### config.mk
export PLATFORM = ihp-sg13g2
export DESIGN_NAME = seq_tx_1101_framer
export DESIGN_NICKNAME = d
export VERILOG_FILES = /design/src/rtl/seq_tx_1101_framer.sv
export SDC_FILE = /design/constraint.sdc
export NUM_CORES = 1
export LEC_CHECK = 0
export BUFFER_PORTS_ARGS = -buffer_cell sg13g2_buf_4
export CAP_MARGIN = 20
export CORE_MARGIN = 25
export CORE_UTILIZATION = 45
export DETAILED_ROUTE_END_ITERATION = 8
export GPL_ROUTABILITY_DRIVEN = 1
export HOLD_SLACK_MARGIN = 0.02
export PLACE_DENSITY_LB_ADDON = 0.05
export SKIP_LAST_GASP = 1
export SLEW_MARGIN = 20
export SYNTH_ARGS = -nofsm -noshare
export SYNTH_HDL_FRONTEND = slang
export SYNTH_SLANG_ARGS = --single-unit
### constraint.sdc
create_clock -name clock -period 2.5 [get_ports clock]
set_clock_uncertainty 0.15 [all_clocks]
set_input_delay 0.25 -clock clock [delete_from_list [all_inputs] [get_ports clock]]
set_output_delay 0.25 -clock clock [all_outputs]
set_load 0.01 [all_outputs]
### src/rtl/seq_tx_1101_framer.sv
// seq_tx_1101_framer
// Serial frame transmitter: sends the sync pattern 1101 followed by a
// DATA_W-bit payload (MSB first) on a single registered line. A zero is
// stuffed whenever the last three line bits were 110, so a 1101 detector
// on the far end can only ever lock onto the sync pattern.
//
// Timing model: the state register describes what dout carries *now*.
//   IDLE  : dout = 0, block accepts a payload word
//   SYNC  : dout = sync bit number cnt (0..3 -> 1,1,0,1)
//   DATA  : dout = payload bit, cnt = payload bits sent including this one
//   STUFF : dout = stuffed 0, cnt unchanged
// Every edge computes the next dout value from the current state and the
// three-bit line history h (h[0] is the bit on dout this cycle).

module seq_tx_1101_framer #(
   parameter int DATA_W = 8
) (
   input  logic              clock,
   input  logic              reset,
   input  logic [DATA_W-1:0] din,
   input  logic              din_valid,
   output logic              din_ready,
   output logic              dout,
   output logic              busy,
   output logic              frame_done
);

   // Counter holds either the sync bit index (0..3) or the number of
   // payload bits already on the line (1..DATA_W).
   localparam int CNT_W = $clog2(DATA_W) + 1;
   localparam logic [CNT_W-1:0] CNT_LAST     = CNT_W'(DATA_W);
   localparam logic [CNT_W-1:0] CNT_SYNC_END = CNT_W'(3);

   // Line history that forces a stuff bit: the next bit would otherwise
   // be free to complete a 1101.
   localparam logic [2:0] STUFF_HIST = 3'b110;

   typedef enum logic [1:0] {
      ST_IDLE,
      ST_SYNC,
      ST_DATA,
      ST_STUFF
   } state_t;

   state_t            state_q, state_d;
   logic              dout_q, dout_d;
   logic              done_q, done_d;
   logic [2:0]        h_q, h_d;
   logic [CNT_W-1:0]  cnt_q, cnt_d;
   logic [DATA_W-1:0] sh_q, sh_d;
   logic              data_step;

   // Control registers: state, line bit, frame_done, history and counter.
   // NOTE: sequential state uses non-blocking assignments so every register
   // samples the pre-edge values of the others, independent of block order.
   always_ff @(posedge clock) begin
      if (reset) begin
         state_q <= ST_IDLE;
         dout_q  <= 1'b0;
         done_q  <= 1'b0;
         h_q     <= 3'b000;
         cnt_q   <= '0;
      end else begin
         state_q <= state_d;
         dout_q  <= dout_d;
         done_q  <= done_d;
         h_q     <= h_d;
         cnt_q   <= cnt_d;
      end
   end

   // Payload shift register; the MSB is always the next payload bit to send.
   // NOTE: no reset here on purpose -- the word is reloaded on every accept
   // and is never observed in IDLE, so resetting it would only add logic.
   always_ff @(posedge clock) begin
      sh_q <= sh_d;
   end

   // Next-state and next-line-bit decision.
   // NOTE: every signal written here gets a default first, so no path can
   // leave one unassigned and infer a latch.
   always_comb begin
      state_d   = state_q;
      dout_d    = 1'b0;
      done_d    = 1'b0;
      cnt_d     = cnt_q;
      sh_d      = sh_q;
      data_step = 1'b0;

      case (state_q)
         ST_IDLE: begin
            if (din_valid) begin
               state_d = ST_SYNC;
               sh_d    = din;
               dout_d  = 1'b1;        // first sync bit
               cnt_d   = '0;
            end
         end

         ST_SYNC: begin
            if (cnt_q == CNT_SYNC_END) begin
               data_step = 1'b1;
            end else begin
               cnt_d  = cnt_q + CNT_W'(1);
               // Sync bits 1,1,0,1: only index 2 is a zero.
               dout_d = (cnt_q != CNT_W'(1));
            end
         end

         ST_DATA: begin
            if (cnt_q == CNT_LAST) begin
               // Last payload bit is on the line; the IDLE zero that follows
               // also breaks any trailing 110.
               state_d = ST_IDLE;
               cnt_d   = '0;
            end else begin
               data_step = 1'b1;
            end
         end

         ST_STUFF: begin
            data_step = 1'b1;
         end

         default: begin
            state_d = ST_IDLE;
            cnt_d   = '0;
         end
      endcase

      // Shared payload/stuff decision; history carries over from the sync
      // tail, so the first payload bit is checked like any other.
      if (data_step) begin
         if (h_q == STUFF_HIST) begin
            state_d = ST_STUFF;
            dout_d  = 1'b0;
            if (state_q == ST_SYNC) begin
               cnt_d = '0;
            end
         end else begin
            state_d = ST_DATA;
            dout_d  = sh_q[DATA_W-1];
            sh_d    = {sh_q[DATA_W-2:0], 1'b0};
            cnt_d   = (state_q == ST_SYNC) ? CNT_W'(1) : cnt_q + CNT_W'(1);
            done_d  = (cnt_d == CNT_LAST);
         end
      end

      h_d = {h_q[1:0], dout_d};
   end

   // Handshake and status outputs derive directly from registered state.
   assign din_ready  = (state_q == ST_IDLE);
   assign busy       = (state_q != ST_IDLE);
   assign dout       = dout_q;
   assign frame_done = done_q;

endmodule

After elaboration in Yosys (flattened, before gate mapping)
Cells that the tools add are included.
- logic and storage cells: 48
- bits of input ports: 11
- register bits after elaboration: 19
- output and inout port bits: 4
- mux-type cells: 25
- equality and inequality tests: 10
- bitwise logic cells: 1
- add/sub/neg operators: 1
- reductions and logical operators: 5
- operators by type and width (kind ; count):
    8-bit two-way mux ; 4
    4-bit two-way mux ; 7
    4-bit case mux with 3 select lines ; 1
    4-bit == test, second input constant ; 2
    1-bit two-way mux ; 7
    2-bit two-way mux ; 3
    4-bit by 1-bit adder with 4-bit output, second input constant ; 1
    2-bit == test, second input constant ; 2
    4-bit by 2-bit == test with 1-bit output, second input constant ; 1
    4-bit by 1-bit != test with 1-bit output, second input constant ; 1
    2-bit case mux with 2 select lines ; 1
    3-bit == test, second input constant ; 1
    3-bit by 2-bit != test with 1-bit output, second input constant ; 1
    3-bit != test, second input constant ; 1
    1-bit case mux with 3 select lines ; 1
    3-bit AND reduction ; 1
    3-bit nonzero test ; 1
    3-bit OR reduction ; 1
    2-bit by 1-bit == test with 1-bit output, second input constant ; 1
    2-bit logical NOT ; 1
    1-bit case mux with 2 select lines ; 1
    2-bit nonzero test ; 1
    1-bit inverter ; 1

Longest topological paths before layout
Gate-level depths: netlist of the first run.
- depth after elaboration: 6
- depth in mapped cells: 8
- depth with buffers taken out: 5

Least setup slack after synthesis of the first run
OpenSTA, ideal clock, no wires.
- kind: register to register
- from: register h_q[0]
- to: register sh_q[1]
- stages on the path, launching flop included: 7
- library setup time: 0.119 ns
- required time: 2.231 ns
- arrival: 0.949 ns
- clock period less this slack: 1.218 ns
- buffers on the path: 1
- setup slack: 1.282 ns
- path through: dfrbpq_1 nand3b_1 and2_1 a22oi_1 buf_4 o21ai_1 a21o_1
- longest elaborated chain between the ends: 3
- RTL lines (what ; RTL line ; text):
    start, declared ; 48 ; logic [2:0] h_q, h_d;
    start signal, assigned ; 61 ; h_q <= 3'b000;
    start signal, assigned ; 67 ; h_q <= h_d;
    3-bit == test ; 134 ; if (h_q == STUFF_HIST) begin
    8-bit two-way mux ; 134 ;
    8-bit two-way mux ; 133 ; if (data_step) begin
    end signal, assigned ; 76 ; sh_q <= sh_d;
    end, declared ; 50 ; logic [DATA_W-1:0] sh_q, sh_d;
No other way between the ends.
A chain may end at the register's enable or synchronous reset.

Worst setup path after layout of the first run
- from: register cnt_q[0]
- to: register sh_q[3]
- longest elaborated chain between the ends: 4
- elaborated cells between the ends (all ways): 6
- classes of those cells: eq/ne: 2; mux: 4
- RTL lines (what ; RTL line ; text):
    start, declared ; 49 ; logic [CNT_W-1:0] cnt_q, cnt_d;
    start signal, assigned ; 68 ; cnt_q <= cnt_d;
    4-bit == test or 4-bit by 2-bit == test with 1-bit output (tied branches) ; 111, 101 ;
    1-bit two-way mux, on equally long branches ; 111, 101 ;
    1-bit case mux with 3 select lines * ; 90 ; case (state_q)
    8-bit two-way mux * ; 133 ;
Every way passes the cells marked *; elsewhere a longest branch is shown, timed or not.

==> results_dict.tcl, run 1 <==
set metrics [dict create \
    cp-end-kind "flip-flop" \
    antenna_left 0 \
    regArea_um2 882 \
    worstPathArrival_ps 1450 \
    grt_util_all_layers_pct 3.68 \
    grt_pass1_vias 873 \
    netlist_instances 123 \
    layout_common_cells "18 x dfrbpq_1, 18 x tiehi, 16 x o21ai_1" \
    holdPathStages 1 \
    drc 0 \
    layout-drive-gt1-share_pct 11.7 \
    first_pass_iters 4 \
    min_path_type "reg -> reg" \
    first_iter_violations 85 \
    detail_route.wl_per_cell_um 18.5 \
    tap_cells 0 \
    rsz0062_at_grt "false" \
    hold_viol 0 \
    powerDensity_nw_per_um2 267 \
    whs_ps 128 \
    path_cells "buf_1, nand2b_1, o21ai_1, a22oi_1, buf_1, buf_1, o21ai_1, a21o_1" \
    tns_ps 0 \
    stdcell_count 162 \
    portBuffers 14 \
    period_needed_ps 1520 \
    drt_wl_total_um 3000 \
    die_w_um 114 \
    synthDistinctLibCells 23 \
    num_rows 16 \
    htreeDepth 2 \
    grt_start_max_net_pins 9 \
    multi_input_area_um2 795 \
    worstMarginPinSlew_ps 238 \
    slowest_delay_ps 220 \
    start_util_pct 48.2 \
    grt-ovfl-total 0 \
    crit_type "reg -> reg" \
    placedInstanceArea_um2 2120 \
    cts_buffer_depth 2 \
    areaGrowthSynthToFinish_pct 18.8 \
    cts_made_buffers 5 \
    power.leakage_nw 109 \
    crit_top_cell "buf_1" \
    synth_warnings 1 \
    vdd_drop_max_v 0.00277 \
    core_um2 3830 \
    ios 15 \
    drv_fanout 0 \
    stdcell_area_um2 2200 \
    start_kind "flip-flop" \
    r2r_cells 8 \
    nets 173 \
    crit_slowest_cell "dfrbpq_1" \
    die_height_um 114 \
    critPathMaxFanout 6 \
    nFillCells 227 \
    required_ps 2430 \
    reg2reg_slack_ps 980 \
    finalMaxSlewViolations 0 \
    rr_endpoint "sh_q[3]" \
    max_slew_margin_pct 90.5 \
    period_share_pct 60.9 \
    clkLatencyLatePin_ps 190 \
    worstHoldEndpoint "h_q[2]" \
    synth.largest_area_cell "dfrbpq_1" \
    grt_pass1_wl_um 4980 \
    outcome "completed" \
    path_buf_inv 3 \
    placedCellCount 154 \
    critPathTopFamily "compound AO/OA/AOI/OAI gates" \
    syn_area_um2 1850 \
    vias 836 \
    r2r-start "cnt_q[0]" \
    synth_ff_type "dfrbpq_1" \
    syn_area_per_cell_um2 15.0 \
    setup_viol 0 \
    root_buffer "buf_2" \
    max_freq_ghz 0.657 \
    via_per_inst 5.16 \
    synth_seq_area_share_pct 47.7 \
    hold_start "h_q[1]" \
    cts.clk_slew.worst_paths_ps 50 \
    maxCapViolCount 0 \
    cts_sinks 18 \
    place_congestion 0.483 \
    num_antenna_cells 0 \
    finalPower_mw 0.586 \
    dp_hpwl_um 2390 \
    yosys.area.top_type_share_pct 47.7 \
    synth_area_leaders "dfrbpq_1 48%, o21ai_1 7.9%, a21o_1 6.9%" \
    antenna_found_initial 0 \
    synth_seq_cells 18 \
    dieArea_um2 13000 \
    cts_tree "done" \
]
==> through the flow <==
| stage | util, % | setup slack (ps) |
|---|---|---|
| after floorplan | - | 1280 |
| after global placement | 55.4 | 1010 |
| after detailed placement | 55.4 | 971 |
| after CTS | 56.9 | 963 |
| after global routing | 57.3 | 806 |
| final | 57.3 | 978 |
==> where the power goes <==
part,total [mW],switching [mW],internal (mW)
sequential,0.422,0.00743,0.415
clock,0.104,0.0622,0.0421
combinational,0.0593,0.0282,0.0311
total,0.586,0.0978,0.488
==> metal layers <==
metal   up-vias  track usage [%]  routed length, um
Metal5        -                0                  0
Metal4        0            0.149                 88
Metal3       12             5.83               1230
Metal2      350             9.11               1680
Metal1      474                -                  -
==> worst max-delay path by stage <==
stage               depth (start not counted)      from  endpoint
finish                                      8  cnt_q[0]   sh_q[3]
detailed placement                          7    h_q[0]   sh_q[3]
CTS                                         7    h_q[0]   sh_q[3]
global route                                8  cnt_q[0]   sh_q[3]
floorplan                                   6    h_q[0]   sh_q[1]
global placement                            7    h_q[0]   sh_q[5]
==> logic make-up (layout without fill, tap and decap cells) <==
group,count (synthesis),in the layout,share of synthesized area [%]
AOI/OAI and AO/OA,35,35,19.6
xor gates and xnor gates,1,1,0.785
buffers and inverters,19,41,8.93
DFF,18,18,47.7
other,1,18,0.393
and+or+nand+nor,49,49,22.6
==> cell usage after synthesis, types with 2 or more instances <==
| cell type | number |
|---|---|
| nor3_1 | 2 |
| buf_2 | 2 |
| buf_8 | 2 |
| nand2_1 | 11 |
| nand3_1 | 4 |
| a22oi_1 | 2 |
| inv_1 | 13 |
| o21ai_1 | 16 |
| nor2_1 | 9 |
| and2_1 | 6 |
| buf_4 | 2 |
| dfrbpq_1 | 18 |
| a21oi_1 | 6 |
| nand2b_1 | 6 |
| nor2b_1 | 7 |
| a21o_1 | 10 |
==> what timing repair did <==
item / 4_1_cts / 5_1_grt
setup buffers: 0 / 0
endpoints found under the hold margin: 0 / 2
gates resized for setup: 0 / 0
hold buffers: 0 / 1
==> layout make-up <==
| class | instances | area share (%) |
|---|---|---|
| sequential | 18 | 40.1 |
| multi-input combinational | 85 | 36.2 |
| timing repair buffer | 21 | 12.0 |
| tie | 18 | 5.95 |
| inverter | 13 | 3.22 |
| clock buffer | 5 | 2.06 |
| clock inverter | 2 | 0.495 |
==> registers in the layout, summed over array words and instances (netlist names) <==
signal / cells
frame_done: 1
h_q: 3
state_q: 2
sh_q: 8
cnt_q: 4
Note: power is estimated with default switching activity, not from simulation.
==> run 2, diff against run 1 <==
- ABC_AREA: unset -> 1
- CORE_AREA: unset -> 25 25 88 91
- CORE_MARGIN: 25 -> unset
- CORE_UTILIZATION: 45 -> unset
- DIE_AREA: unset -> 0 0 113 116
- clock period: 2.5 -> 1.3 ns (I/O delays scaled with it)
==> run 2 against run 1 <==
Effect of this change:
- first-iteration DRC count decreased by 44%
- total power increased by 99%
- sequential power increased by 95%
- critical path depth increased by 1
- clock power increased by 99%
- highest routed layer unchanged
==> results_dict.tcl, run 2 <==
set metrics [dict create \
    start_util_pct 42.2 \
    antenna_found_initial 0 \
    max_slew_margin_pct 90.5 \
    antenna_left 0 \
    via_per_inst 5.10 \
    placedInstanceArea_um2 2020 \
    nets 174 \
    clkLatencyLatePin_ps 190 \
    grt_pass1_wl_um 4950 \
    root_buffer "buf_2" \
    synthTopCellsByCount "23 x nand2_1, 18 x dfrbpq_1, 11 x inv_1, 10 x nor2_1, 8 x a21oi_1" \
    finalMaxSlewViolations 0 \
    max_freq_ghz 0.832 \
    largest_reg_flops 8 \
    final_common_cell "nand2_1" \
    finalPower_mw 1.16 \
    die_w_um 113 \
    syn_area_um2 1690 \
    vias 831 \
    yosysMostFrequentCell "nand2_1" \
    drv_fanout 0 \
    place_congestion 0.471 \
    synth_area_leaders "dfrbpq_1 52%, nand2_1 9.9%, a22oi_1 4.5%" \
    dp_hpwl_um 2310 \
    core_um2 4010 \
    critPathMaxFanout 7 \
    htreeDepth 2 \
    period_share_pct 92.5 \
    cts_tree "done" \
    first_pass_iters 4 \
    worstPathArrival_ps 1130 \
    cts.clk_slew.worst_paths_ps 60 \
    tap_cells 0 \
    period_needed_ps 1200 \
    areaGrowthSynthToFinish_pct 32.8 \
    synth_ff_type "dfrbpq_1" \
    maxCapViolCount 0 \
    synth_seq_cells 18 \
    regArea_um2 884 \
    grt_pass1_vias 857 \
    crit_slowest_cell "dfrbpq_2" \
    top_register "sh_q" \
    synthDistinctLibCells 22 \
    vdd_drop_max_v 0.00568 \
    layout-drive-gt1-share_pct 19.6 \
    slowest_delay_ps 220 \
    syn_area_per_cell_um2 15.3 \
    detail_route.wl_per_cell_um 18.6 \
    outcome "completed" \
    hold_viol 0 \
    drt_wl_total_um 3030 \
    die_height_um 116 \
    start_kind "flip-flop" \
    min_path_type "in -> reg" \
    drc 0 \
    required_ps 1230 \
    num_rows 17 \
    grt-ovfl-total 0 \
    portBuffers 14 \
    synth.largest_area_cell "dfrbpq_1" \
    crit_type "reg -> reg" \
    path_cells "inv_4, nor3_2, nand3_1, nand2_2, nand2_2, inv_4, buf_2, a22oi_1, nand2_1" \
    stdcell_area_um2 2250 \
    worstMarginPinSlew_ps 239 \
    synth_warnings 1 \
    cts_made_buffers 5 \
    num_antenna_cells 0 \
    path_buf_inv 3 \
    first_iter_violations 48 \
    cp-end-kind "flip-flop" \
    nFillCells 239 \
    reg.largest.list "sh_q: 8 flops, cnt_q: 4 flops, h_q: 3 flops" \
    ios 15 \
    grt_util_all_layers_pct 3.48 \
    grt_start_max_net_pins 8 \
    dieArea_um2 13100 \
    critPathTopFamily "simple AND/OR/NAND/NOR gates" \
    cts_buffer_depth 2 \
    power.leakage_nw 119 \
    netlist_instances 111 \
    layout_common_cells "23 x nand2_1, 18 x tiehi, 17 x dfrbpq_1" \
    yosys.area.top_type_share_pct 52.1 \
    synth_seq_area_share_pct 52.1 \
    powerDensity_nw_per_um2 518 \
    setup_viol 0 \
    multi_input_area_um2 686 \
    cts_sinks 18 \
]
[run 2: cell families (layout without fill, tap and decap cells)]
kind of cell              count (synthesis)  in the layout  share of synthesized area [%]
and+or+nand+nor                          53             53                           26.4
AOI/OAI and AO/OA                        22             22                           13.1
DFF                                      18             18                           52.1
buffers and inverters                    16             51                           7.18
other                                     1             18                          0.429
xor gates and xnor gates                  1              1                          0.858
[run 2: tightest hold or removal path: stages]
cell and delay, ps:
buf_4 60, nor2_2 70, nor4_1 60
[run 2: cell type report]
class / count / share of cell area (%)
flip-flops and latches: 18 / 39.3
inverters: 13 / 3.63
repair buffers: 31 / 18.2
multi-input cells: 76 / 30.5
clock buffers: 5 / 2.02
tie cells: 18 / 5.81
clock inverters: 2 / 0.484
[run 2: path summary, 6_finish.rpt]
kind	from	to	slack [ps]	depth (start not counted)
setup / recovery	cnt_q[0]	sh_q[4]	100	9
hold / removal	din_valid	state_q[0]	10	3
setup reg to reg	cnt_q[0]	sh_q[4]	100	9
hold reg to reg	h_q[1]	h_q[2]	130	1
[run 2: power breakdown]
| part | internal (mW) | switching, mW |
|---|---|---|
| clock network | 0.0811 | 0.126 |
| logic | 0.0688 | 0.0626 |
| registers | 0.806 | 0.0193 |
| total | 0.956 | 0.208 |
[run 2: per-stage QoR]
| stage | setup TNS, ps | setup slack (ps) | cells | hold WS [ps] | util [%] |
|---|---|---|---|---|---|
| finish | 0 | 97.9 | 163 | 14.6 | 56.1 |
| global route | -45.5 | -19.8 | 163 | 23.3 | 56.1 |
| CTS | 0 | 20.9 | 160 | 63.9 | 55.4 |
| detailed placement | 0 | 46.2 | 144 | 115 | 50.3 |
| global placement | 0 | 122 | 144 | 112 | 50.3 |
| floorplan | 0 | 203 | 128 | 101 | - |
[run 2: metal layers]
layer	wire length, um	up-vias	part of all wire [%]	track usage, %
Metal1	-	459	-	-
Metal2	1810	360	60	9.04
Metal3	1170	12	39	5.24
Metal4	47	0	1.6	0
Metal5	0	-	0	0
[run 2: what timing repair did]
action / CTS / global route
setup buffers: 0 / 3
resized for setup: 0 / 2
hold endpoints to repair: 12 / 0
setup endpoints to repair: 0 / 12
hold buffers: 9 / 0
==> run 3, diff against run 2 <==
--- a/config.mk
+++ b/config.mk
@@ -9,9 +9,10 @@
 export BUFFER_PORTS_ARGS = -buffer_cell sg13g2_buf_4
 export CAP_MARGIN = 20
-export CORE_AREA = 25 25 88 91
+export CORE_AREA = 24 24 87 90
 export DETAILED_ROUTE_END_ITERATION = 8
-export DIE_AREA = 0 0 113 116
+export DIE_AREA = 0 0 111 114
 export GPL_ROUTABILITY_DRIVEN = 1
 export HOLD_SLACK_MARGIN = 0.02
+export MAX_ROUTING_LAYER = Metal4
 export PLACE_DENSITY_LB_ADDON = 0.05
 export SKIP_LAST_GASP = 1
--- a/constraint.sdc
+++ b/constraint.sdc
@@ -3,3 +3,3 @@
 set_input_delay 0.13 -clock clock [delete_from_list [all_inputs] [get_ports clock]]
 set_output_delay 0.13 -clock clock [all_outputs]
-set_load 0.01 [all_outputs]
+set_load 0.1 [all_outputs]
==> run 3 against run 2 <==
Effect of this change:
- sequential power hardly changed
- total power up 3.3%
- largest power group unchanged
- hold slack improved by 34 ps
- clock-buffer cell count grew 1
- critical path type unchanged
- flip-flop and latch count did not move
- register-to-register slack hardly changed
- clock power increased by 3%
- worst setup slack got worse by 13 ps
==> results_dict.tcl, run 3 (synthesis gave the netlist of run 2 again) <==
set metrics [dict create \
    reg.largest.list "sh_q: 8 flops, cnt_q: 4 flops, h_q: 3 flops" \
    r2r_cells 9 \
    vdd_drop_max_v 0.00522 \
    grt_pass1_vias 925 \
    cts_sinks 18 \
    power.leakage_nw 106 \
    rr_endpoint "cnt_q[0]" \
    outcome "completed" \
    htreeDepth 2 \
    final_common_cell "nand2_1" \
    cp-end-kind "flip-flop" \
    num_rows 16 \
    period_needed_ps 1220 \
    hold_viol 0 \
    vias 854 \
    portBuffers 14 \
    wl_metal2_um 1650 \
    dp_hpwl_um 2360 \
    hold_start "din_valid" \
    layout-drive-gt1-share_pct 23.9 \
    antenna_left 0 \
    first_pass_iters 4 \
    placedInstanceArea_um2 2050 \
    die_w_um 111 \
    dieArea_um2 12700 \
    cts.clk_slew.worst_paths_ps 50 \
    critPathMaxFanout 8 \
    r2r-start "cnt_q[1]" \
    tns_ps 0 \
    stdcell_area_um2 2290 \
    required_ps 1210 \
    antenna_found_initial 0 \
    drc 0 \
    root_buffer "buf_2" \
    top_register "sh_q" \
    grt-ovfl-total 0 \
    largest_reg_flops 8 \
    num_antenna_cells 0 \
    period_share_pct 93.5 \
    crit_type "reg -> reg" \
    finalMaxSlewViolations 0 \
    via_per_inst 5.24 \
    setup_viol 0 \
    worstPathArrival_ps 1120 \
    areaGrowthSynthToFinish_pct 35.3 \
    nFillCells 212 \
    powerDensity_nw_per_um2 525 \
    cts_tree "done" \
    post-route-util_pct 60.2 \
    detail_route.wl_per_cell_um 18.9 \
    clkLatencyLatePin_ps 200 \
    layout_common_cells "22 x nand2_1, 18 x tiehi, 16 x dfrbpq_1" \
    multi_input_area_um2 706 \
    cts_buffer_depth 2 \
    core_um2 3800 \
    start_kind "flip-flop" \
    min_path_type "in -> reg" \
    die_height_um 114 \
    grt_pass1_wl_um 5160 \
    worstHoldEndpoint "state_q[0]" \
    nets 173 \
    regArea_um2 885 \
    wl_metal3_um 1350 \
    maxCapViolCount 0 \
    start_util_pct 44.5 \
    drt_wl_total_um 3090 \
    cts_made_buffers 5 \
    reg2reg_slack_ps 80 \
    max_slew_margin_pct 89.9 \
    worstMarginPinSlew_ps 253 \
    tap_cells 0 \
    grt_util_all_layers_pct 5.32 \
    holdPathStages 3 \
    grt_start_max_net_pins 9 \
    max_freq_ghz 0.823 \
    first_iter_violations 43 \
    ios 15 \
    drv_fanout 0 \
    route.metal4.wl_um 94 \
    place_congestion 0.584 \
]
-- run 3: power by group --
group,switching [mW],internal [mW]
clock,0.124,0.0895
sequential,0.0190,0.806
combinational,0.0913,0.0713
-- run 3: layout make-up --
class | instances | share of cell area [%]
Clock inverter | 2 | 0.475
Tie cell | 18 | 5.71
Inverter | 13 | 3.80
Sequential cell | 18 | 38.7
Timing Repair Buffer | 30 | 18.2
Clock buffer | 6 | 2.30
Multi-Input combinational cell | 76 | 30.8
-- run 3: worst max-delay path, cell delays in order, from the launching register on --
cell and delay [ps]:
dfrbpq_1 220, nor2_2 70, nand3_1 130, nand2_2 70
nand2_2 60, nand2_2 60, inv_4 60, nor2_2 90
nand2_1 80, a21oi_1 100
-- run 3: worst max-delay path by stage --
stage                from       end  slack [ps]  cells after the start
3_5_place_dp     cnt_q[0]   sh_q[3]          50                      9
5_1_grt          cnt_q[2]  cnt_q[0]         -10                      9
2_1_floorplan  state_q[1]  cnt_q[1]        -150                      7
6_report         cnt_q[1]  cnt_q[0]          80                      9
3_3_place_gp     cnt_q[0]  cnt_q[2]          90                      8
4_1_cts          cnt_q[0]    h_q[0]          20                      9
-- run 3: timing repair --
action / in CTS / in global routing
hold buffers: 9 / 0
endpoints found under the setup margin: 0 / 12
setup buffers: 0 / 3
resized for setup: 0 / 2
hold endpoints to repair: 14 / 0
-- run 3: through the flow --
step	worst slack, ps	std cells	hold WS [ps]	power (mW)
3_3_place_gp	87.8	143	116	0.978
2_1_floorplan	-149	128	96.4	0.934
4_1_cts	19.4	160	45.2	1.21
3_5_place_dp	48.5	143	119	0.980
5_1_grt	-13.5	163	50.6	1.26
6_report	84.4	163	49.0	1.20
-- run 3: per-layer routing --
metal | vias to the layer above | GRT usage, % | part of all wire, %
Metal2 | 372 | 9.37 | 53
Metal1 | 459 | - | -
Metal5 | - | - | 0
Metal4 | 0 | 0 | 3.0
Metal3 | 23 | 6.25 | 44
